$ cat config.mk
export PLATFORM = ihp-sg13g2
export DESIGN_NAME = fetch_unit
export DESIGN_NICKNAME = d
export VERILOG_FILES = /design/src/rtl/fetch_unit.sv
export SDC_FILE = /design/constraint.sdc
export NUM_CORES = 1
export LEC_CHECK = 0
export ABC_AREA = 1
export BUFFER_PORTS_ARGS = -buffer_cell sg13g2_buf_4
export CORE_MARGIN = 22
export CORE_UTILIZATION = 50
export DETAILED_ROUTE_END_ITERATION = 10
export PLACE_DENSITY = 0.83
export REMOVE_ABC_BUFFERS = 1
export SLEW_MARGIN = 20
export SYNTH_ARGS = -nofsm -noshare
export SYNTH_HDL_FRONTEND = slang
export SYNTH_SLANG_ARGS = --single-unit
$ cat constraint.sdc
create_clock -name CLK -period 3 [get_ports CLK]
set_clock_uncertainty 0.2 [all_clocks]
set_input_delay 0.3 -clock CLK [delete_from_list [all_inputs] [get_ports CLK]]
set_output_delay 0.3 -clock CLK [all_outputs]
set_load 0.005 [all_outputs]
$ cat src/rtl/fetch_unit.sv
// fetch_unit: serial Y86-64 instruction fetch. Reads one byte per accepted memory beat
// starting at the captured PC, sizes the instruction from icode and assembles the fields.
// Ports:
//   CLK, RST_N          clock, synchronous active-low reset
//   pc_valid/pc_ready   PC handshake (ready only in IDLE), PC = fetch address
//   mem_rd/mem_addr     byte read request at pc_q + cnt
//   mem_rdata/mem_valid/mem_err  returned byte, beat strobe, fault flag
//   out_valid/out_ready decoded-instruction handshake
//   icode/ifun/rA/rB/valC/instr_len/imem_error/instr_invalid  decoded result
module fetch_unit #(
    parameter int DATA_WID = 64
) (
    input  logic                CLK,
    input  logic                RST_N,
    input  logic                pc_valid,
    output logic                pc_ready,
    input  logic [DATA_WID-1:0] PC,
    output logic                mem_rd,
    output logic [DATA_WID-1:0] mem_addr,
    input  logic [7:0]          mem_rdata,
    input  logic                mem_valid,
    input  logic                mem_err,
    output logic                out_valid,
    input  logic                out_ready,
    output logic [3:0]          icode,
    output logic [3:0]          ifun,
    output logic [3:0]          rA,
    output logic [3:0]          rB,
    output logic [DATA_WID-1:0] valC,
    output logic [3:0]          instr_len,
    output logic                imem_error,
    output logic                instr_invalid
);
    typedef enum logic [1:0] {IDLE, FETCH, DONE} state_t;
    state_t              r_state, w_next;
    logic [DATA_WID-1:0] r_pc;
    logic [3:0]          r_cnt;
    logic [3:0]          w_icode, w_len, w_cidx;
    logic                w_take, w_last, w_invalid, w_regs, w_const;
    // On byte 0 the icode is still on the bus, afterwards it comes from the register.
    assign w_icode   = (r_cnt == 4'd0) ? mem_rdata[7:4] : icode;
    assign w_len     = (w_icode == 4'h2 || w_icode == 4'h6 || w_icode == 4'hA || w_icode == 4'hB) ? 4'd2 :
                       (w_icode == 4'h7 || w_icode == 4'h8) ? 4'd9 :
                       (w_icode == 4'h3 || w_icode == 4'h4 || w_icode == 4'h5) ? 4'd10 : 4'd1;
    assign w_take    = (r_state == FETCH) && mem_valid;
    assign w_last    = (r_cnt + 4'd1) == w_len;
    assign w_invalid = (r_cnt == 4'd0) && (mem_rdata[7:4] > 4'hB);
    assign w_regs    = (r_cnt == 4'd1) && (w_len == 4'd2 || w_len == 4'd10);
    assign w_const   = (w_len == 4'd9 && r_cnt >= 4'd1) || (w_len == 4'd10 && r_cnt >= 4'd2);
    // Constant byte index: the constant follows the regs byte when one is present.
    assign w_cidx    = (w_len == 4'd10) ? r_cnt - 4'd2 : r_cnt - 4'd1;
    assign pc_ready  = r_state == IDLE;
    assign out_valid = r_state == DONE;
    assign mem_rd    = r_state == FETCH;
    assign mem_addr  = mem_rd ? r_pc + DATA_WID'(r_cnt) : '0;
    always_ff @(posedge CLK) begin
        if (!RST_N) r_state <= IDLE;
        else        r_state <= w_next;
    end
    always_comb begin
        w_next = r_state;
        case (r_state)
            IDLE:    w_next = pc_valid ? FETCH : IDLE;
            FETCH:   w_next = (w_take && (mem_err || w_invalid || w_last)) ? DONE : FETCH;
            DONE:    w_next = out_ready ? IDLE : DONE;
            default: w_next = IDLE;
        endcase
    end
    always_ff @(posedge CLK) begin
        if (!RST_N) begin
            r_pc          <= '0;
            r_cnt         <= '0;
            icode         <= '0;
            ifun          <= '0;
            rA            <= 4'hF;
            rB            <= 4'hF;
            valC          <= '0;
            instr_len     <= '0;
            imem_error    <= 1'b0;
            instr_invalid <= 1'b0;
        end else if (r_state == IDLE && pc_valid) begin
            r_pc          <= PC;
            r_cnt         <= '0;
            icode         <= '0;
            ifun          <= '0;
            rA            <= 4'hF;
            rB            <= 4'hF;
            valC          <= '0;
            instr_len     <= '0;
            imem_error    <= 1'b0;
            instr_invalid <= 1'b0;
        end else if (w_take) begin
            r_cnt <= r_cnt + 4'd1;
            // A faulted beat carries no usable data; report how many good bytes arrived.
            if (mem_err) begin
                imem_error <= 1'b1;
                instr_len  <= r_cnt;
            end else begin
                if (r_cnt == 4'd0) {icode, ifun} <= mem_rdata;
                if (w_regs) {rA, rB} <= mem_rdata;
                if (w_const) valC[{w_cidx[2:0], 3'b000} +: 8] <= mem_rdata;
                if (w_invalid) begin
                    instr_invalid <= 1'b1;
                    instr_len     <= 4'd1;
                end else if (w_last) begin
                    instr_len <= w_len;
                end
            end
        end
    end
endmodule

==> results.md, run 1 <==
GRT:
- The global-route wire length before repair is 67.4 mm.
- The global routing stage identified its most utilized layer as Metal2.
- Entering global routing, the biggest net connects 17 pins.
- The overall fraction of global-route tracks in use is 0.123.
- For this run, global-route usage on Metal2 was measured as 0.329.
- The total overflow left after global routing is 0.
- The number of antenna violations at the first check in global routing was 0.
- For this run, global-route usage on Metal3 was measured as 0.171.
- The via count of the first global-routing pass is 9374.
- In the global route stage, Metal4 resource usage came out at 0.0137.

STA:
- The headroom to the max-slew limit is 0.810.
- The final-report max-slew violation count is 0.
- The timing-limited maximum frequency is 311 MHz.
- The actual transition at the worst max-transition pin is 0.476 ns.
- The number of endpoints with negative hold slack in the final report is 0.
- Of the available clock period, the critical path in the final layout requires 1.07.
- Counting I/O delays and the setup requirement, the final critical path takes 3.22 ns.
- The number of max-fanout violations in the final report is 1.
- The post-layout worst setup margin is -0.216 ns.
- Setup violations remaining at the end of the flow were counted as 27.
- Setup repair after global routing could not meet its margin everywhere.
- The sum of negative setup slack is -2.93 ns.

Yosys:
- By area the synthesized netlist is led by sg13g2_dfrbpq_1, sg13g2_a21oi_1, sg13g2_o21ai_1, sg13g2_inv_1, sg13g2_nor2_1.
- The share of synthesized area occupied by flip-flops and latches is 0.513.
- The number of synthesized register bits is 156.
- The most common cell in the synthesized netlist is sg13g2_a21oi_1.
- sg13g2_dfrbpq_1 takes more of the synthesized area than any other cell.
- The commonest cells after synthesis are sg13g2_a21oi_1, sg13g2_inv_1, sg13g2_o21ai_1.
- The distinct cell type count of the synthesized netlist is 30.
- The netlist area before placement is 14900 sq um.
- The count of mapped cells out of synthesis is 1036.
- The dominant register cell in the synthesized netlist is sg13g2_dfrbpq_1.
- For this run, the number of Yosys warnings is 1.
- The post-synthesis area per instance is 14.4 sq um.
- The share of synthesized area in the top cell type comes to 0.513.

Floorplan:
- For this configuration, the core starts out at a cell density of 0.508.
- For this design the top-level I/O count stands at 231.
- The core region is 29300 sq um.
- The total number of tap cells is 0.
- The floorplan die area is 46900 sq um.
- From bottom edge to top edge, the die measures 217 um.
- In this run the horizontal extent of the chip is 217 um.
- The initialized floorplan defines 45 standard-cell rows.

Worst setup path:
- The nature of the critical path startpoint is a register.
- Tracing the worst setup path back leads to its startpoint at r_cnt[0].
- The slowest stage of the critical path belongs to the cell sg13g2_a221oi_1.
- The worst endpoint data arrival time is 2.72 ns.
- The largest stage delay on the critical path is 0.22 ns.
- The worst setup path is captured at a primary output.
- The most numerous cell type found on the critical path is sg13g2_nand2_2.
- In this run the critical register-to-register path is launched from r_cnt[1].
- The worst path required time is 2.50 ns.
- The path type of the worst setup path is reg -> out.
- Walking the worst path, the cells encountered are nand2_2, o21ai_1, nand2_2, nand2_2, nand4_1, nor3_2, nand4_1, nor3_2, buf_8, nand2_2, nor2b_2, nand2_2, nor2_2, buf_1, nand2_2, nor2_2, buf_2, nand2_2, a221oi_1, buf_4.
- The maximum fanout encountered on the critical timing path is 6.

Worst hold path:
- The tightest min-delay check is of the in -> reg type.
- The startpoint identified for the worst hold timing path is pc_valid.

Cells and area:
- After the flow finishes, the layout carries non-filler instances totaling 1663.
- Relative to the synthesized area, the layout overhead comes to 57.1%.
- The footprint of the multi-input gates is 6130 sq um.
- The antenna diode count is 0.
- The fraction of final layout cells with drive strength greater than 1 is 0.243.
- Across the whole layout, storage elements account for 7650 sq um.
- The layout has 1135 filler cells.
- The total number of nets in the final design is 1739.
- The area of all placed cells without fillers is 23400 sq um.

Placed design:
- The post-placement cell count is 1442.
- The half-perimeter wire length after placement is 31.1 mm.
- The quantity of I/O buffers inserted on ports is 230.
- The final RePlAce weighted congestion is 0.575.
- The area of placed instances is 19400 sq um.

Route:
- In this run, the number of DRC markers left after iteration 0 of detailed routing was 758.
- The number of search-and-repair iterations in the first detailed-routing pass is 5.
- The final route contains 9726 vias.
- The via density per instance is 5.85.
- After detailed routing, the number of remaining DRC violations is 0.
- The number of antenna-violating nets in the routed design is 0.
- Wires add up to 46.3 mm.
- Dividing the detail-routed wire length by the instance count gives 27.8 um.

Power:
- The share of total power dissipated in sequential elements is 0.503.
- The power density normalized to cell area is 253 nW/um^2.
- Summed over all nets, the switching power comes to 1.15 mW.
- The clock power share is 0.392.
- IR analysis of the VDD net gives a maximum drop of 0.00457 V.
- The part of the total power dissipated in combinational logic is 0.105.
- The cell internal power dissipation is 4.77 mW.
- For this design the static power due to leakage is 589 nW.
- The net switching fraction of the power is 0.194.

Clock network:
- At the later pin of the worst-skew pair, clock insertion delay measures 0.37 ns.
- After clock tree synthesis, the clock-pin slew on the worst setup and hold paths is 0.03 ns.
- The number of buffers on the longest clock path is 3.
- CTS saw 156 sinks.
- TritonCTS built the clock tree.
- The cell sitting at the root of the clock tree is a sg13g2_buf_8.
- TritonCTS created 49 clock buffers.
- The deepest level of the CTS H-tree is 5.

Status:
- The flow ran to the end, but the final reports show violations.
- The final reports fail on fanout limit, setup timing.

Flow run:
- The number of max-capacitance violations reported is 0.
-- logic make-up after synthesis --
logic type	share of synthesized area
XOR/XNOR	0.00488
flip-flops	0.513
AND/OR/NAND/NOR	0.163
other	0.000488
AO/OA/AOI/OAI	0.221
buffers and inverters	0.0973
-- routing by layer --
layer,vias up,part of all wire,wire (um)
Metal5,-,0.00063,29
Metal2,4486,0.51,23700
Metal3,579,0.38,17700
Metal4,4,0.10,4810
Metal1,4657,-,-
-- flip-flops by register name, summed over array words and instances (netlist names), 4 cells and up --
name	flops
icode	4
ifun	4
instr_len	4
rA	4
rB	4
r_cnt	4
r_pc	64
valC	64
-- path summary, 6_finish.rpt --
path	to	slack [ns]	cells past startpoint
setup / recovery	mem_addr[41]	-0.22	20
hold / removal	r_state[0]	0.02	3
setup reg to reg	valC[19]	0.27	20
hold reg to reg	valC[35]	0.09	2
-- area by class of cell --
| class | instances | share of cell area |
|---|---|---|
| flip-flops and latches | 156 | 0.327 |
| multi-input cells | 648 | 0.262 |
| repair buffers | 481 | 0.257 |
| clock buffers | 49 | 0.0643 |
| tie cells | 156 | 0.0484 |
| inverters | 169 | 0.0400 |
| clock inverters | 4 | 0.000931 |
-- power by group through the flow --
stage	combinational (mW)	sequential, mW	clock [mW]
floorplan	0.259	2.98	0
global placement	0.484	2.99	0
detailed placement	0.494	2.99	0
CTS	0.574	2.97	2.31
global route	0.674	2.99	2.42
finish	0.620	2.98	2.32
-- through the flow --
stage                     setup slack (ns)  hold slack [ns]  power, mW  utilization
after floorplan                      -1.15           0.0745       3.24            -
after global placement              0.0167           0.0772       3.47        0.663
after detailed placement            -0.119           0.0815       3.49        0.663
after CTS                           -0.170          0.00721       5.86        0.787
after global routing                -0.398           0.0355       6.08        0.798
final                               -0.216           0.0237       5.92        0.798
-- critical path, delay by kind of cell (launching register included) --
family | cells | cell delay (ns)
AND/OR/NAND/NOR | 14 | 1.31
buffers and inverters | 4 | 0.50
AO/OA/AOI/OAI | 2 | 0.36
flip-flops | 1 | 0.18
-- repair_timing --
action	4_1_cts	5_1_grt
hold endpoints to repair	102	0
setup buffers	83	33
setup endpoints to repair	34	97
cloned	0	0
resized for setup	59	44
hold buffers	75	0
pin swaps	32	40
-- cells in the final DEF (no fill, tap or decap), types with 43 or more instances in the layout --
cell type	instances
sg13g2_a21oi_1	173
sg13g2_buf_1	153
sg13g2_buf_4	230
sg13g2_dfrbpq_1	151
sg13g2_dlygate4sd3_1	75
sg13g2_inv_1	167
sg13g2_nand2_1	49
sg13g2_nor2_1	72
sg13g2_nor3_1	43
sg13g2_o21ai_1	161
sg13g2_tiehi	156
(Power assumes the default switching activity.)
==> inputs of run 2 (changes only) <==
CORE_UTILIZATION = 45   (was 50)
PLACE_DENSITY = 0.76   (was 0.83)
==> results.md, run 2 (synthesis results as in run 1) <==
Status:
- Status: complete, but fails checks (unchanged).
- Violated checks: fanout limit, setup timing (unchanged).

Floorplan:
- The floorplan die area came to 51000 sq um (was 46900 sq um).
- The initial standard-cell utilization of the core is 0.462 (was 0.508).
- The total number of tap cells was 0 (unchanged).
- The core area is 32200 sq um (was 29300 sq um).
- The die height was 226 um (was 217 um).
- The count of standard-cell rows was 47 (was 45).
- The horizontal extent of the die came to 226 um (was 217 um).
- The number of I/O pins is 231 (unchanged).

Worst setup path:
- The largest stage delay on the critical path is 0.19 ns (was 0.22 ns).
- The beginning of the critical path was r_cnt[0] (unchanged).
- The worst path required time is 2.50 ns (about the same).
- The capturing element type of the critical path is a primary output (unchanged).
- The most prevalent standard cell on the critical path is sg13g2_nand2_2 (unchanged).
- The cell with the largest stage delay on the worst path was sg13g2_dfrbpq_1 (was sg13g2_a221oi_1).
- The nature of the critical path startpoint is a register (unchanged).
- The maximum fanout encountered on the critical timing path was 5 (was 6).
- List of cells traversed by the critical path: nand2_2, o21ai_1, nand2_2, nand2_2, nand4_1, nor3_2, nand4_1, nor3_2, nand2_2, nor2b_2, nand2_2, nor2_2, nand3_1, buf_8, nor3_2, a21oi_2, nor3_2, buf_4 (was nand2_2, o21ai_1, nand2_2, nand2_2, nand4_1, nor3_2, nand4_1, nor3_2, buf_8, nand2_2, nor2b_2, nand2_2, nor2_2, buf_1, nand2_2, nor2_2, buf_2, nand2_2, a221oi_1, buf_4).
- The worst endpoint data arrival time is 2.72 ns (about the same).
- The depth of the worst register-to-register path is 20 (unchanged).
- The last element of the critical path was mem_addr[61] (was mem_addr[41]).
- The worst-case register-to-register setup slack is 0.35 ns (was 0.27 ns).
- The startpoint of the most critical register-to-register path is r_cnt[2] (was r_cnt[1]).
- The path type of the worst setup path is reg -> out (unchanged).
- The end of the worst register-to-register path is valC[52] (was valC[19]).

Route:
- The number of design rule violations left after detail routing is 0 (unchanged).
- The detailed-route wire length per cell is 25.7 um (was 27.8 um).
- The via count of the routed design came to 9119 (was 9726).
- The amount of wire on Metal4 after detailed routing is 3.23 mm (was 4.81 mm).
- The number of antenna-violating nets in the routed design is 0 (unchanged).
- The overall routed net length is 42.3 mm (was 46.3 mm).
- The number of DRC violations after detailed-routing iteration 0 is 425 (was 758).
- The routed length on Metal2 is 21.4 mm (was 23.7 mm).
- The number of search-and-repair iterations in the first detailed-routing pass came to 4 (was 5).
- The via density per instance was 5.54 (was 5.85).
- The routed length on Metal3 is 17.7 mm (about the same).
- The uppermost signal routing layer after detailed routing is Metal5 (unchanged).

GRT:
- The via count of the first global-routing pass was 8958 (was 9374).
- The number of antenna violations at the first check in global routing is 0 (unchanged).
- The overall fraction of global-route tracks in use is 0.107 (was 0.123).
- The global-route wire length before repair is 62.6 mm (was 67.4 mm).
- The total overflow reported by the global router is 0 (unchanged).
- The maximum number of pins on one net before global-route repair is 17 (unchanged).

Cells and area:
- The relative area change from synthesis to final layout is 56.4% (was 57.1%).
- The total number of nets in the final design is 1723 (was 1739).
- The antenna diode count is 0 (unchanged).
- The most common cell after layout, fill and taps aside is sg13g2_buf_4 (unchanged).
- Largest registers in the final layout: r_pc x64, valC x64 (unchanged).
- Commonest non-fill, non-tap cells in the layout: sg13g2_buf_4, sg13g2_a21oi_1, sg13g2_inv_1 (unchanged).
- The area of all placed cells without fillers came to 23300 sq um (was 23400 sq um).
- The fraction of final layout cells with drive strength greater than 1 was 0.242 (was 0.243).

Flow run:
- The number of max-capacitance violations reported was 0 (unchanged).

Clock network:
- The clock tree from TritonCTS is done (unchanged).
- The clock root buffer is sg13g2_buf_8 (unchanged).
- The deepest level of the CTS H-tree came to 5 (unchanged).
- The TritonCTS sink count came to 156 (unchanged).
- The number of buffers on the longest clock path was 3 (unchanged).
- The clock-pin transition on the worst setup and hold timing paths is 0.03 ns (about the same).
- The number of clock buffers inserted by TritonCTS is 49 (unchanged).
- The worst-skew pair later-pin latency is 0.37 ns (about the same).

STA:
- RSZ-0062 raised after global routing: true (unchanged).
- The number of setup violations in the final report is 20 (was 27).
- The final-layout worst hold slack came to 0.0832 ns (was 0.0237 ns).
- The post-layout minimum cycle time is 3.22 ns (about the same).
- The actual transition at the worst max-transition pin was 0.403 ns (was 0.476 ns).
- The number of max-fanout violations in the final report was 1 (unchanged).
- The headroom to the max-slew limit is 0.839 (was 0.810).
- The final cycle utilization of the critical path came to 1.07 (about the same).
- The number of endpoints with negative hold slack in the final report is 0 (unchanged).
- The post-layout worst setup margin is -0.219 ns (was -0.216 ns).
- The final-report max-slew violation count is 0 (unchanged).
- The timing-limited maximum frequency is 311 MHz (about the same).

Placed design:
- The area of placed instances is 19400 sq um (about the same).
- The half-perimeter wire length after placement came to 31.3 mm (was 31.1 mm).
- The final RePlAce weighted congestion is 0.565 (was 0.575).
- The quantity of I/O buffers inserted on ports is 230 (unchanged).

Power:
- The maximum resistive drop on vdd is 0.00479 V (was 0.00457 V).
- The power density normalized to cell area is 253 nW/um^2 (about the same).
- The power consumption is 5.89 mW (was 5.92 mW).
- The leakage power is 763 nW (was 589 nW).

Worst hold path:
- The worst hold path class is in -> reg (unchanged).
run 2: cell types whose count changed in the layout (fill, tap and decap cells not counted), sizes merged:
cell and delta:
dlygate4sd3 +2, buf -18
run 2: how the worst min path moves through the flow:
stage          startpoint            to  slack [ns]  cells after the start
2_1_floorplan    r_pc[50]      r_pc[50]        0.07                      2
3_3_place_gp      valC[5]       valC[5]        0.08                      2
3_5_place_dp     valC[10]      valC[10]        0.08                      2
4_1_cts         mem_valid    imem_error        0.07                      5
5_1_grt             RST_N      r_pc[21]        0.08                      4
6_report            RST_N  instr_len[3]        0.08                      3
run 2: metrics by stage:
stage	setup TNS (ns)	worst slack [ns]	instances	util
floorplan	-86.57	-1.15	1129	-
global placement	0	0.0122	1439	0.602
detailed placement	-0.550	-0.100	1439	0.602
CTS	-3.38	-0.197	1641	0.711
global route	-10.15	-0.507	1647	0.722
finish	-1.63	-0.219	1647	0.722
run 2: final cells by class:
| class | instances | area (sq um) |
|---|---|---|
| Fill cell | 1436 | 8950 |
| Sequential cell | 156 | 7650 |
| Multi-Input combinational cell | 648 | 6120 |
| Timing Repair Buffer | 465 | 5920 |
| Clock buffer | 49 | 1500 |
| Tie cell | 156 | 1130 |
| Inverter | 169 | 940 |
| Clock inverter | 4 | 21.8 |
run 2: what timing repair did:
item,CTS,global route
hold buffers,77,0
pin swaps,34,39
gates resized for setup,45,59
setup endpoints to repair,34,99
cloned,0,0
hold endpoints to repair,104,0
setup buffers,79,22
run 2: metal layers:
layer	global-route usage	up-vias
Metal5	0	-
Metal4	0.00967	2
Metal3	0.161	383
Metal2	0.269	4112
Metal1	-	4622
run 2: where the power goes:
part,switching (mW),internal [mW]
sequential,0.0468,2.93
combinational,0.342,0.261
clock,0.727,1.58
run 2: critical path: cells and delay by family, from the launching register on:
family | cells | cell delay (ns)
simple gates | 14 | 1.67
compound gates | 2 | 0.25
buf+inv | 2 | 0.25
flops | 1 | 0.19
==> inputs of run 3 (changes only) <==
CORE_MARGIN = 25   (was 22)
REMOVE_ABC_BUFFERS = default   (was 1)
==> results.md, run 3 (synthesis results as in run 1) <==
Worst setup path:
- The nature of the critical path startpoint is a register (unchanged).
- List of cells traversed by the critical path: nand2_2, o21ai_1, nand2_2, buf_2, nand2_2, nand4_1, nor3_2, nand4_1, buf_2, nor3_2, nand2_2, nor2b_2, nand2_2, nor2_2, buf_2, nand2_2, nor2_2, nand3_1, nor3_2, nor2_2, nor2_2, buf_4 (was nand2_2, o21ai_1, nand2_2, nand2_2, nand4_1, nor3_2, nand4_1, nor3_2, nand2_2, nor2b_2, nand2_2, nor2_2, nand3_1, buf_8, nor3_2, a21oi_2, nor3_2, buf_4).
- The worst path required time is 2.50 ns (about the same).
- The worst endpoint data arrival time is 2.76 ns (was 2.72 ns).
- The path type of the worst setup path is reg -> out (unchanged).
- The maximum fanout encountered on the critical timing path is 5 (unchanged).
- The most prevalent standard cell on the critical path was sg13g2_nand2_2 (unchanged).
- The capturing element type of the critical path is a primary output (unchanged).
- The cell with the largest stage delay on the worst path is sg13g2_dfrbpq_2 (was sg13g2_dfrbpq_1).
- The largest stage delay on the critical path is 0.18 ns (was 0.19 ns).

GRT:
- The via count of the first global-routing pass is 9036 (was 8958).
- The number of antenna violations at the first check in global routing is 0 (unchanged).
- The total overflow reported by the global router was 0 (unchanged).
- The overall fraction of global-route tracks in use was 0.105 (was 0.107).
- The maximum number of pins on one net before global-route repair is 17 (unchanged).
- The global-route wire length before repair was 65.3 mm (was 62.6 mm).

Clock network:
- The clock root buffer is sg13g2_buf_8 (unchanged).
- The clock-pin transition on the worst setup and hold timing paths is 0.03 ns (about the same).
- The worst-skew pair later-pin latency is 0.38 ns (was 0.37 ns).
- The number of clock buffers inserted by TritonCTS came to 49 (unchanged).
- The deepest level of the CTS H-tree is 5 (unchanged).
- The TritonCTS sink count was 156 (unchanged).
- The clock tree from TritonCTS is done (unchanged).
- The number of buffers on the longest clock path was 3 (unchanged).

Power:
- The power consumption is 5.90 mW (was 5.89 mW).
- The leakage power was 773 nW (was 763 nW).
- The maximum resistive drop on vdd was 0.00511 V (was 0.00479 V).
- The power density normalized to cell area was 253 nW/um^2 (about the same).

Route:
- The number of search-and-repair iterations in the first detailed-routing pass is 5 (was 4).
- The number of antenna-violating nets in the routed design is 0 (unchanged).
- The detailed-route wire length per cell is 26.7 um (was 25.7 um).
- The routed length on Metal3 was 17.8 mm (was 17.7 mm).
- The number of DRC violations after detailed-routing iteration 0 was 776 (was 425).
- The via count of the routed design came to 9369 (was 9119).
- The number of design rule violations left after detail routing is 0 (unchanged).
- The overall routed net length was 44.1 mm (was 42.3 mm).
- The via density per instance is 5.67 (was 5.54).
- The amount of wire on Metal4 after detailed routing is 3.01 mm (was 3.23 mm).
- The routed length on Metal2 is 23.3 mm (was 21.4 mm).

STA:
- The number of max-fanout violations in the final report is 1 (unchanged).
- The sum of negative setup slack is -5.72 ns (was -1.63 ns).
- The number of endpoints with negative hold slack in the final report is 0 (unchanged).
- The timing-limited maximum frequency is 307 MHz (was 311 MHz).
- The headroom to the max-slew limit is 0.830 (was 0.839).
- The actual transition at the worst max-transition pin is 0.427 ns (was 0.403 ns).
- The final-report max-slew violation count is 0 (unchanged).
- RSZ-0062 raised after global routing: true (unchanged).
- The final cycle utilization of the critical path is 1.09 (was 1.07).
- The post-layout worst setup margin came to -0.262 ns (was -0.219 ns).
- The post-layout minimum cycle time is 3.26 ns (was 3.22 ns).
- The number of setup violations in the final report is 31 (was 20).

Cells and area:
- Largest registers in the final layout: r_pc x64, valC x64 (unchanged).
- The total number of nets in the final design is 1729 (was 1723).
- The relative area change from synthesis to final layout is 56.6% (was 56.4%).
- The most common cell after layout, fill and taps aside is sg13g2_buf_4 (unchanged).
- The final-layout fill cell count is 1381 (was 1436).
- The fraction of final layout cells with drive strength greater than 1 came to 0.249 (was 0.242).
- The area of all placed cells without fillers is 23300 sq um (about the same).
- Commonest non-fill, non-tap cells in the layout: sg13g2_buf_4, sg13g2_a21oi_1, sg13g2_inv_1 (unchanged).
- The antenna diode count is 0 (unchanged).

Placed design:
- The area of placed instances came to 19400 sq um (about the same).
- The quantity of I/O buffers inserted on ports is 230 (unchanged).
- The minimum setup slack after placement came to 0.151 ns (was -0.100 ns).
- The final RePlAce weighted congestion is 0.572 (was 0.565).
- The half-perimeter wire length after placement is 32.6 mm (was 31.3 mm).

Floorplan:
- The die height is 232 um (was 226 um).
- The floorplan die area is 53800 sq um (was 51000 sq um).
- The number of I/O pins came to 231 (unchanged).
- The total number of tap cells is 0 (unchanged).
- The horizontal extent of the die came to 232 um (was 226 um).
- The core area is 32200 sq um (unchanged).
- The initial standard-cell utilization of the core is 0.462 (unchanged).
- The count of standard-cell rows is 47 (unchanged).

Status:
- Status: complete, but fails checks (unchanged).
- Violated checks: fanout limit, setup timing (unchanged).

Worst hold path:
- The worst hold path class is in -> reg (unchanged).

Flow run:
- The number of max-capacitance violations reported is 0 (unchanged).
## run 3: worst paths after layout
path	from	end	slack [ns]	cells past startpoint
setup / recovery	r_pc[0]	mem_addr[52]	-0.26	22
hold reg to reg	valC[34]	valC[34]	0.09	2
hold / removal	PC[56]	r_pc[56]	0.02	3
setup reg to reg	r_cnt[1]	valC[16]	0.36	20
## run 3: cell type report
cell class | count | area [sq um] | area share
Clock buffer | 49 | 1500 | 0.0645
Clock inverter | 4 | 21.8 | 0.000934
Inverter | 169 | 934 | 0.0401
Multi-Input combinational cell | 648 | 6190 | 0.266
Sequential cell | 156 | 7650 | 0.328
Tie cell | 156 | 1130 | 0.0486
Timing Repair Buffer | 471 | 5870 | 0.252
## run 3: where the power goes
part,total [mW],internal [mW],switching (mW)
Clock,2.31,1.58,0.724
Combinational,0.612,0.259,0.352
Sequential,2.98,2.93,0.0486
Total,5.90,4.77,1.13
## run 3: what timing repair did
| action | in CTS | in global routing |
|---|---|---|
| pin swaps | 16 | 33 |
| endpoints found under the hold margin | 99 | 0 |
| hold buffers | 72 | 0 |
| endpoints found under the setup margin | 25 | 80 |
| gates cloned | 0 | 0 |
| resized for setup | 36 | 82 |
| setup buffers | 74 | 26 |
## run 3: per-stage QoR
step	util	hold WS, ns	instances
4_1_cts	0.708	0.00598	1640
5_1_grt	0.723	0.0120	1653
2_1_floorplan	-	0.0733	1191
6_report	0.723	0.0166	1653
3_3_place_gp	0.603	0.0783	1442
3_5_place_dp	0.603	0.0811	1442
## run 3: metal layers
metal,track usage,part of all wire,vias up
Metal1,-,-,4639
Metal2,0.276,0.53,4284
Metal3,0.153,0.40,441
Metal4,0.00579,0.068,5
Metal5,0,0.00061,-
## run 3: critical path, delay by kind of cell, from the launching register on
family,cells,cell delay [ns]
compound gates,1,0.15
buf+inv,4,0.40
flops,1,0.18
simple gates,17,1.65
